## config.mk

```make
export PLATFORM = asap7
export DESIGN_NAME = uart_rx_fifo
export DESIGN_NICKNAME = d
export VERILOG_FILES = /design/src/rtl/uart_rx_fifo.sv
export SDC_FILE = /design/constraint.sdc
export NUM_CORES = 1
export LEC_CHECK = 0
export BUFFER_PORTS_ARGS = -buffer_cell BUFx4_ASAP7_75t_R
export CAP_MARGIN = 10
export CORE_ASPECT_RATIO = 1.2
export CORE_MARGIN = 0.75
export CORE_UTILIZATION = 61
export CORNER = WC
export DETAILED_ROUTE_END_ITERATION = 12
export PLACE_DENSITY_LB_ADDON = 0.25
export SETUP_SLACK_MARGIN = 50.0
export SLEW_MARGIN = 20
export SYNTH_ARGS = -nofsm -noshare
export SYNTH_HDL_FRONTEND = slang
export SYNTH_SLANG_ARGS = --single-unit
```

## constraint.sdc

```tcl
# times in ps, capacitances in fF
create_clock -name clk -period 655 [get_ports clk]
set_clock_uncertainty 5 [all_clocks]
set_input_delay 32.75 -clock clk [delete_from_list [all_inputs] [get_ports clk]]
set_output_delay 32.75 -clock clk [all_outputs]
set_load 10 [all_outputs]
```

## src/rtl/uart_rx_fifo.sv

```systemverilog
// Receive FIFO behind a UART receiver: captures one word per valid_rx high period,
// tracks per-entry error flags, overrun and saturating error statistics.
module uart_rx_fifo #(
  parameter int unsigned DATA_BITS    = 8,
  parameter int unsigned DEPTH        = 16,
  parameter int unsigned DROP_ERRORED = 0
) (
  input  logic                    clk,
  input  logic                    reset,
  input  logic                    valid_rx,
  input  logic [DATA_BITS-1:0]    RxData,
  input  logic                    Parity_error,
  input  logic                    Stop_error,
  input  logic                    rd_en,
  output logic [DATA_BITS-1:0]    rd_data,
  output logic                    rd_perr,
  output logic                    rd_serr,
  output logic                    rd_valid,
  output logic                    empty,
  output logic                    full,
  output logic [$clog2(DEPTH):0]  count,
  output logic                    overrun,
  input  logic                    clr_overrun,
  output logic [7:0]              perr_cnt,
  output logic [7:0]              serr_cnt
);

  localparam int unsigned PW = $clog2(DEPTH);
  localparam int unsigned CW = PW + 1;

  typedef struct packed {
    logic                 serr;
    logic                 perr;
    logic [DATA_BITS-1:0] data;
  } entry_t;

  entry_t         mem [DEPTH];
  entry_t         wr_entry;
  logic [PW-1:0]  wr_ptr;
  logic [PW-1:0]  rd_ptr;
  logic           valid_q;
  logic           frame_evt;
  logic           storable;
  logic           push;
  logic           pop;
  logic           overrun_set;
  logic [CW-1:0]  count_nxt;

  // Frame qualification and push/pop arbitration; a pop needs an entry already present.
  always_comb begin
    frame_evt   = valid_rx & ~valid_q;
    storable    = frame_evt & ~((DROP_ERRORED != 0) & (Parity_error | Stop_error));
    pop         = rd_en & ~empty;
    push        = storable & (~full | pop);
    overrun_set = storable & full & ~pop;
    count_nxt   = count + CW'(push) - CW'(pop);
    wr_entry    = '{serr: Stop_error, perr: Parity_error, data: RxData};
  end

  // Storage array carries no reset; occupancy alone defines which entries are live.
  always_ff @(posedge clk) begin
    if (push) mem[wr_ptr] <= wr_entry;
  end

  always_ff @(posedge clk) begin
    if (reset) begin
      valid_q  <= 1'b0;
      wr_ptr   <= '0;
      rd_ptr   <= '0;
      count    <= '0;
      empty    <= 1'b1;
      full     <= 1'b0;
      rd_valid <= 1'b0;
      rd_data  <= '0;
      rd_perr  <= 1'b0;
      rd_serr  <= 1'b0;
      overrun  <= 1'b0;
      perr_cnt <= 8'd0;
      serr_cnt <= 8'd0;
    end else begin
      valid_q  <= valid_rx;
      rd_valid <= pop;
      count    <= count_nxt;
      empty    <= (count_nxt == CW'(0));
      full     <= (count_nxt == CW'(DEPTH));
      if (push) wr_ptr <= wr_ptr + PW'(1);
      if (pop) begin
        rd_ptr  <= rd_ptr + PW'(1);
        rd_data <= mem[rd_ptr].data;
        rd_perr <= mem[rd_ptr].perr;
        rd_serr <= mem[rd_ptr].serr;
      end
      // Set has priority over clear so a lost frame is never hidden.
      if (overrun_set)      overrun <= 1'b1;
      else if (clr_overrun) overrun <= 1'b0;
      if (frame_evt && Parity_error && perr_cnt != 8'hFF) perr_cnt <= perr_cnt + 8'd1;
      if (frame_evt && Stop_error   && serr_cnt != 8'hFF) serr_cnt <= serr_cnt + 8'd1;
    end
  end

endmodule

```

==> impl_metrics.py, run 1 <==
metrics = {
    "clock_tree": {
        "cts_resized": 0,
        "clk_pin_slew_ps": 23,
        "clock_latency_ps": 139,
        "htree_levels": 1,
        "cts.sinks": 204,
        "cts_tree": "built",
        "clock-root-buffer": "BUFx4",
        "ctsLongestPathBuffers": 3,
        "numCtsBuffers": 25,
        "cts_hold_buffers": 42,
        "post-cts-setup-buffers": 0,
    },
    "global_route": {
        "grt_pass1_wl_um": 4250,
        "grt_pass1_vias": 8641,
        "grt.total_usage_pct": 12.0,
        "grt-ovfl-total": 0,
        "grt_max_degree": 53,
    },
    "pwr": {
        "sequentialPowerShare_pct": 44.2,
        "p_clk_share_pct": 29.3,
        "swShare_pct": 27.6,
        "max-vdd-ir-drop_v": 0.00233,
        "p_int_w": 0.000617,
        "combPwrFrac_pct": 26.5,
        "p_sw_w": 0.000236,
        "leakage_nw": 1940,
        "power-per-cell-area_nw_per_um2": 5740,
    },
    "logic_synthesis": {
        "ys_ff_latch": 204,
        "syn_nets": 1089,
        "syn_area_um2": 137,
        "ys_types": 31,
        "yosys_warnings": 1,
        "synthCells": 1073,
        "syn_area_per_cell_um2": 0.128,
        "yosysSeqAreaShare_pct": 43.3,
    },
    "placement": {
        "io_buffer_count": 49,
        "gp_congestion": 0.562,
        "dp_hpwl_um": 1580,
    },
    "sta": {
        "period_share_pct": 80.3,
        "max_freq_ghz": 1.90,
        "rsz0062_at_grt": "no",
        "finalMaxSlewViolations": 0,
        "slew_headroom_pct": 27.4,
        "finalSetupTns_ps": 0,
        "hold_viol": 0,
        "worstMarginPinSlew_ps": 232,
        "setup_viol": 0,
        "period_needed_ps": 526,
    },
    "job": {
        "cap_violations": 0,
    },
    "floorplan": {
        "fp.dieW_um": 15.2,
        "io_pins": 50,
        "core-area_um2": 221,
        "die_h_um": 17.9,
        "start_util_pct": 62.1,
        "fp-row-count": 60,
        "dieArea_um2": 273,
    },
    "setup_path": {
        "crit_required_ps": 779,
        "crit_type": "flip-flop to flip-flop",
        "arrival_ps": 650,
        "cp_max_fo": 20,
        "max_stage_delay_ps": 125,
        "critPathCaptureType": "flip-flop",
        "worstPathCellList": "AO21x1 -> AND4x1 -> AND3x1 -> BUFx2 -> NOR2x1 -> AO21x1",
        "path_common_cell": "AO21x1",
        "cpMaxStageDelayCell": "AND4x1",
        "critPathLaunchType": "flip-flop",
        "path_buf_inv": 1,
        "crit_family": "simple AND/OR/NAND/NOR gates",
    },
    "route": {
        "drc": 0,
        "dr.pass1.iters": 4,
        "wl_um": 2700,
        "final_antenna_net_count": 0,
        "vias": 9463,
        "wire_per_inst_um": 2.15,
        "vias_per_cell": 7.52,
        "dr.first_iter.drc_count": 292,
    },
    "finish": {
        "fin_nets": 1138,
        "num-fill-cells": 1120,
        "antenna_cells": 0,
        "drive_above_1_share_pct": 32.2,
        "final_cell_mix": "DFFHQNx1, NAND2x1, INVx1",
        "final_common_cell": "DFFHQNx1",
        "postLayoutCoreUtil_pct": 67.4,
        "syn_to_final_growth_pct": 8.48,
    },
    "worst_hold_path": {
        "hp-class": "input port to flip-flop",
    },
    "status": {
        "run_status": "complete, no violations",
    },
}
[cells in the mapped netlist (all sizes together)]
cell | count | area [µm²]
AND2 | 17 | 1.49
AND3 | 72 | 6.30
AND4 | 3 | 0.306
AND5 | 2 | 0.233
AO21 | 113 | 9.89
AO31 | 1 | 0.233
AO32 | 1 | 0.117
AOI21 | 4 | 0.467
AOI211 | 3 | 0.525
BUF | 90 | 8.57
DFFHQN | 204 | 59.5
FA | 1 | 0.204
INV | 126 | 5.51
NAND2 | 162 | 14.2
NOR2 | 60 | 5.25
NOR3 | 1 | 0.160
OA21 | 63 | 6.43
OA211 | 93 | 10.8
OA33 | 20 | 2.92
OAI21 | 3 | 0.350
OAI22 | 1 | 0.146
OR2 | 5 | 0.437
OR3 | 5 | 0.437
OR4 | 8 | 0.816
OR5 | 5 | 0.583
XNOR2 | 9 | 1.44
XOR2 | 1 | 0.160
[worst register-to-register path, delay by kind of cell, from the launching register on]
family	cells	stage delay [ps]
AND/OR/NAND/NOR	3	225
AO/OA/AOI/OAI	2	107
flip-flops	1	94
buffers and inverters	1	87
[path summary, 6_finish.rpt]
kind	startpoint	endpoint	slack (ps)	cells past startpoint
setup / recovery	empty$_SDFF_PP1_	mem[5][7]$_DFFE_PP_	129	6
hold reg to reg	perr_cnt[0]$_SDFFE_PP0P_	perr_cnt[0]$_SDFFE_PP0P_	84	1
hold / removal	clr_overrun	overrun$_SDFFE_PP0P_	10	6
setup reg to reg	empty$_SDFF_PP1_	mem[5][7]$_DFFE_PP_	129	6
[area by class of cell]
cell class	instances	area, µm²	share of cell area [%]
flip-flops and latches	204	59.5	39.9
multi-input cells	653	63.9	42.8
inverters	126	5.53	3.71
clock buffers	43	6.71	4.50
well taps	120	3.50	2.35
repair buffers	112	9.97	6.69
[routing by layer]
layer	part of all wire (%)	global-route usage [%]	wire, µm
M2	37	27.2	991
M3	53	27.0	1420
M4	9.2	1.85	248
M5	1.6	1.96	42
M6	0	0	0
M7	0	0	0
[registers in the layout (all words and copies together), names as in the netlist]
signal and flops:
mem 160, perr_cnt 8, rd_data 8, serr_cnt 8, count 5, rd_ptr 4, wr_ptr 4, empty 1
full 1, overrun 1, rd_perr 1, rd_serr 1, rd_valid 1, valid_q 1
[power by group through the flow]
stage / clock [W] / combinational (W) / sequential, W
after global routing: 0.000261 / 0.000235 / 0.000380
after detailed placement: 0 / 0.000221 / 0.000388
final: 0.000251 / 0.000226 / 0.000378
after global placement: 0 / 0.000220 / 0.000388
after floorplan: 0 / 0.000203 / 0.000385
after CTS: 0.000251 / 0.000226 / 0.000378
[through the flow]
stage	setup WS, ps	area [µm²]	hold WS, ps	std cells	total power, W
5_1_grt	116	149	2.66	1258	0.000877
6_report	129	149	9.67	1258	0.000855
2_1_floorplan	140	137	37.9	1073	0.000588
4_1_cts	134	149	5.44	1258	0.000855
3_3_place_gp	136	139	77.7	1171	0.000607
3_5_place_dp	133	139	79.4	1173	0.000609
[logic make-up after synthesis]
| kind of cell | share of synthesized area (%) |
|---|---|
| AOI/OAI and AO/OA | 23.2 |
| xor gates and xnor gates | 1.17 |
| adders and majority gates | 0.148 |
| buffers and inverters | 10.2 |
| DFF | 43.3 |
| and+or+nand+nor | 22.0 |
(Power assumes the default switching activity.)
==> run 2, diff against run 1 <==
- clock period: 655 -> 525 ps (I/O delays scaled with it)
==> run 2 against run 1 <==
  * Via count down 1.6%
  * Combinational power grew 27%
  * Global-route usage shrank 0.45 points
  * Non-clock buffer count grew 6
  * Sequential power rose by 25%
  * Cell count up 0.32%
  * Clock-buffer cell count down 2
  * Largest power group unchanged
  * Critical path depth rose by 2
  * Worst hold slack got worse by 3.0 ps
  * Wire length decreased by 3.3%
  * Sequential share of layout area is essentially flat
  * Final area is essentially flat
==> impl_metrics.py, run 2 (synthesized netlist as in run 1, its figures left out) <==
metrics = {
    "status": {
        "run_status": "complete, no violations",
    },
    "floorplan": {
        "fp.dieW_um": 15.2,
        "fp-row-count": 60,
        "core-area_um2": 221,
        "dieArea_um2": 273,
        "io_pins": 50,
        "start_util_pct": 62.1,
        "die_h_um": 17.9,
    },
    "job": {
        "cap_violations": 0,
    },
    "sta": {
        "period_share_pct": 90.2,
        "slew_headroom_pct": 46.3,
        "setup_viol": 0,
        "max_freq_ghz": 2.11,
        "period_needed_ps": 473,
        "hold_viol": 0,
        "finalSetupTns_ps": 0,
        "finalMaxSlewViolations": 0,
        "worstMarginPinSlew_ps": 172,
        "rsz0062_at_grt": "yes",
    },
    "route": {
        "wl_um": 2610,
        "final_antenna_net_count": 0,
        "m2_length_um": 969,
        "dr.pass1.iters": 4,
        "wl_m3_um": 1310,
        "vias_per_cell": 7.38,
        "wire_per_inst_um": 2.07,
        "drc": 0,
        "vias": 9312,
        "routed-wl-m4_um": 271,
        "dr.first_iter.drc_count": 265,
    },
    "clock_tree": {
        "clk_pin_slew_ps": 23,
        "clock-root-buffer": "BUFx4",
        "cts.sinks": 204,
        "ctsLongestPathBuffers": 3,
        "cts_tree": "built",
        "numCtsBuffers": 24,
        "clock_latency_ps": 138,
        "htree_levels": 1,
    },
    "finish": {
        "final_cell_mix": "DFFHQNx1, NAND2x1, INVx1",
        "largest_reg_flops": 160,
        "fin_nets": 1143,
        "final_common_cell": "DFFHQNx1",
        "drive_above_1_share_pct": 32.7,
        "antenna_cells": 0,
        "largest-register": "mem",
        "design_area_um2": 149,
        "syn_to_final_growth_pct": 8.53,
    },
    "global_route": {
        "grt_pass1_vias": 8545,
        "grt.total_usage_pct": 11.6,
        "grt-ovfl-total": 0,
        "grt_max_degree": 57,
        "grt_pass1_wl_um": 4110,
    },
    "setup_path": {
        "crit_required_ps": 637,
        "path_buf_inv": 0,
        "critPathCaptureType": "flip-flop",
        "cpMaxStageDelayCell": "DFFHQNx1",
        "crit_type": "flip-flop to flip-flop",
        "worstPathCellList": "AND2x4 -> AND3x4 -> OAI21x1 -> FAx1 -> XNOR2x2 -> XNOR2x2 -> AND3x1 -> AND3x1",
        "max_stage_delay_ps": 94,
        "arrival_ps": 586,
        "crit_family": "simple AND/OR/NAND/NOR gates",
        "cp_max_fo": 3,
        "critPathLaunchType": "flip-flop",
    },
    "pwr": {
        "p_int_w": 0.000750,
        "max-vdd-ir-drop_v": 0.00267,
        "p_sw_w": 0.000291,
        "power-per-cell-area_nw_per_um2": 6990,
        "combPwrFrac_pct": 27.7,
        "p_clk_share_pct": 27.2,
        "sequentialPowerShare_pct": 45.2,
        "leakage_nw": 1950,
        "power_w": 0.00104,
        "swShare_pct": 27.9,
    },
    "placement": {
        "postPlaceCellArea_um2": 140,
        "io_buffer_count": 49,
        "gp_congestion": 0.561,
        "dp_hpwl_um": 1630,
    },
    "worst_hold_path": {
        "hp-class": "input port to flip-flop",
    },
}
==> run 2: cell count changes in the layout (fill, tap and decap cells not counted), sizes merged <==
cell  change
BUF       +4
==> run 2: layout make-up <==
cell class,instances,area (µm²)
fill,1162,72.1
multi-input combinational,653,64.1
sequential,204,59.5
timing repair buffer,118,10.6
clock buffer,41,5.93
inverter,126,5.54
tap,120,3.50
==> run 2: metal layers <==
layer	global-route usage [%]	share of wire [%]
M2	26.7	37
M3	24.8	50
M4	2.42	10
M5	2.20	2.3
M6	0	0
M7	0	0
==> run 2: stage by stage <==
stage / cells / utilization, % / hold slack (ps) / setup slack, ps
6_report: 1262 / 67.4 / 6.71 / 51.7
5_1_grt: 1262 / 67.4 / 0.750 / 37.0
4_1_cts: 1258 / 67.3 / 3.52 / 50.7
3_5_place_dp: 1183 / 63.5 / 71.5 / 36.0
3_3_place_gp: 1183 / 63.5 / 72.0 / 42.5
2_1_floorplan: 1073 / - / 31.4 / 30.5
==> run 2: worst reg2reg max path: stages, from the launching register on <==
cell and delay, ps:
DFFHQNx1 94, AND2x4 37, AND3x4 39, OAI21x1 20, FAx1 59, XNOR2x2 70, XNOR2x2 46, AND3x1 45
AND3x1 39
==> run 2: what timing repair did <==
action,4_1_cts,5_1_grt
hold buffers,32,0
setup endpoints to repair,2,4
pin swaps,1,10
setup buffers,2,4
hold endpoints to repair,173,0
gates resized for setup,0,1
==> run 2: power groups by stage <==
stage	registers (W)	clock network, W	logic (W)
6_report	0.000471	0.000283	0.000288
5_1_grt	0.000474	0.000297	0.000301
4_1_cts	0.000471	0.000284	0.000284
3_5_place_dp	0.000483	0	0.000279
3_3_place_gp	0.000483	0	0.000277
2_1_floorplan	0.000480	0	0.000254
==> run 2: path summary, 6_finish.rpt <==
| path | from | to | slack [ps] | cells after the start |
|---|---|---|---|---|
| worst min-delay path | Parity_error | mem[11][8]$_DFFE_PP_ | 7 | 5 |
| worst max register to register | valid_q$_SDFF_PP0_ | full$_SDFF_PP0_ | 52 | 8 |
| worst min register to register | perr_cnt[7]$_SDFFE_PP0P_ | perr_cnt[7]$_SDFFE_PP0P_ | 80 | 1 |
| worst max-delay path | valid_q$_SDFF_PP0_ | full$_SDFF_PP0_ | 52 | 8 |
==> run 3, diff against run 2 <==
- RECOVER_POWER: default -> 50
==> run 3 against run 2 <==
  * Clock-buffer cell count stayed put
  * Via count is 0.90% higher
  * Cell count stayed put
  * Global-route usage stayed put
  * Flip-flop and latch count stayed put
  * Register-to-register slack worse by 7 ps
  * Sequential share of layout area is 0.35 points higher
  * Critical path type unchanged
  * Largest power group unchanged
==> impl_metrics.py, run 3 (synthesized netlist as in run 1, its figures left out) <==
metrics = {
    "pwr": {
        "power-per-cell-area_nw_per_um2": 7010,
        "leakage_nw": 1880,
        "power_w": 0.00104,
        "max-vdd-ir-drop_v": 0.00267,
    },
    "worst_hold_path": {
        "hold-path-endpoint": "mem[11][8]$_DFFE_PP_",
        "holdPathStages": 5,
        "hp-class": "input port to flip-flop",
        "hold_start": "Parity_error",
    },
    "finish": {
        "largest_reg_flops": 160,
        "num-fill-cells": 1194,
        "antenna_cells": 0,
        "largest-register": "mem",
        "multiInputGateArea_um2": 64.1,
        "fin_nets": 1143,
        "final_common_cell": "DFFHQNx1",
        "drive_above_1_share_pct": 32.7,
        "area.sequential_um2": 59.5,
        "postLayoutCoreUtil_pct": 66.8,
        "final_cell_mix": "DFFHQNx1, NAND2x1, INVx1",
        "syn_to_final_growth_pct": 7.57,
    },
    "setup_path": {
        "cp_max_fo": 22,
        "arrival_ps": 602,
        "cp-startpoint": "valid_q$_SDFF_PP0_",
        "r2r_end": "mem[10][9]$_DFFE_PP_",
        "critPathLaunchType": "flip-flop",
        "r2r_cells": 6,
        "reg2reg_setup_slack_ps": 44,
        "critPathCaptureType": "flip-flop",
        "crit_type": "flip-flop to flip-flop",
        "crit_required_ps": 647,
        "r2r_start": "valid_q$_SDFF_PP0_",
    },
    "floorplan": {
        "start_util_pct": 62.1,
        "fp.dieW_um": 15.2,
        "fp-row-count": 60,
        "io_pins": 50,
        "dieArea_um2": 273,
        "core-area_um2": 221,
        "die_h_um": 17.9,
    },
    "global_route": {
        "grt_max_degree": 57,
        "grt-ovfl-total": 0,
        "top_usage_layer": "M2",
        "grt.total_usage_pct": 11.6,
        "use_m4_pct": 2.42,
        "grt_pass1_wl_um": 4110,
        "grt_util_m3_pct": 24.8,
        "grt_use_m2_pct": 26.7,
        "grt_pass1_vias": 8545,
    },
    "placement": {
        "dp_hpwl_um": 1630,
        "io_buffer_count": 49,
        "gp_congestion": 0.561,
    },
    "sta": {
        "setup_viol": 0,
        "period_needed_ps": 481,
        "period_share_pct": 91.6,
        "finalSetupTns_ps": 0,
        "hold_viol": 0,
        "slew_headroom_pct": 46.2,
        "worstMarginPinSlew_ps": 172,
        "finalMaxSlewViolations": 0,
        "rsz0062_at_grt": "yes",
        "max_freq_ghz": 2.08,
    },
    "route": {
        "final_antenna_net_count": 0,
        "vias": 9396,
        "dr.first_iter.drc_count": 242,
        "drc": 0,
        "wl_um": 2620,
        "wire_per_inst_um": 2.08,
        "dr.pass1.iters": 4,
        "vias_per_cell": 7.45,
    },
    "clock_tree": {
        "ctsLongestPathBuffers": 3,
        "cts.sinks": 204,
        "clk_pin_slew_ps": 23,
        "clock_latency_ps": 138,
        "cts_tree": "built",
        "htree_levels": 1,
        "clock-root-buffer": "BUFx4",
        "numCtsBuffers": 24,
    },
    "status": {
        "run_status": "complete, no violations",
    },
    "job": {
        "cap_violations": 0,
    },
}
run 3: worst max-delay path by stage:
stage,endpoint,slack (ps)
2_1_floorplan,full$_SDFF_PP0_,31
3_3_place_gp,full$_SDFF_PP0_,43
3_5_place_dp,full$_SDFF_PP0_,36
4_1_cts,full$_SDFF_PP0_,51
5_1_grt,mem[10][9]$_DFFE_PP_,29
6_report,mem[10][9]$_DFFE_PP_,44
run 3: final cells by class:
| type | instances | share of cell area, % |
|---|---|---|
| inverters | 126 | 3.75 |
| multi-input cells | 653 | 43.3 |
| flip-flops and latches | 204 | 40.3 |
| repair buffers | 118 | 6.29 |
| clock buffers | 41 | 4.01 |
| well taps | 120 | 2.37 |
run 3: what timing repair did:
item                                   in CTS  in global routing
pin swaps                                   1                 10
hold buffers                               32                  0
setup endpoints to repair                   2                  4
setup buffers                               2                  4
gates resized for setup                     0                  1
endpoints found under the hold margin     173                  0
run 3: routing by layer:
metal  share of wire, %  wire, µm
M7                    0         0
M6                    0         0
M5                  2.1        54
M4                   10       266
M3                   50      1320
M2                   37       980
run 3: report_power, final:
group,internal (W),switching [W]
Combinational,0.000138,0.000143
Clock,0.000162,0.000121
Sequential,0.000444,0.0000269
Total,0.000744,0.000291
run 3: metrics by stage:
step | hold WS, ps | instances | setup slack, ps | cell area (µm²)
floorplan | 31.4 | 1073 | 30.5 | 138
CTS | 3.52 | 1258 | 50.7 | 149
global placement | 72.0 | 1183 | 42.5 | 140
global route | 0.750 | 1262 | 29.2 | 148
detailed placement | 71.5 | 1183 | 36.0 | 140
finish | 6.74 | 1262 | 44.3 | 148
run 3: worst max-delay path: stages (launching register included):
cell and delay, ps:
DFFHQNx1 94, AND2x4 37, BUFx2 47, AND4x1 65
BUFx2 86, NAND2x1 82, AO21x1 50
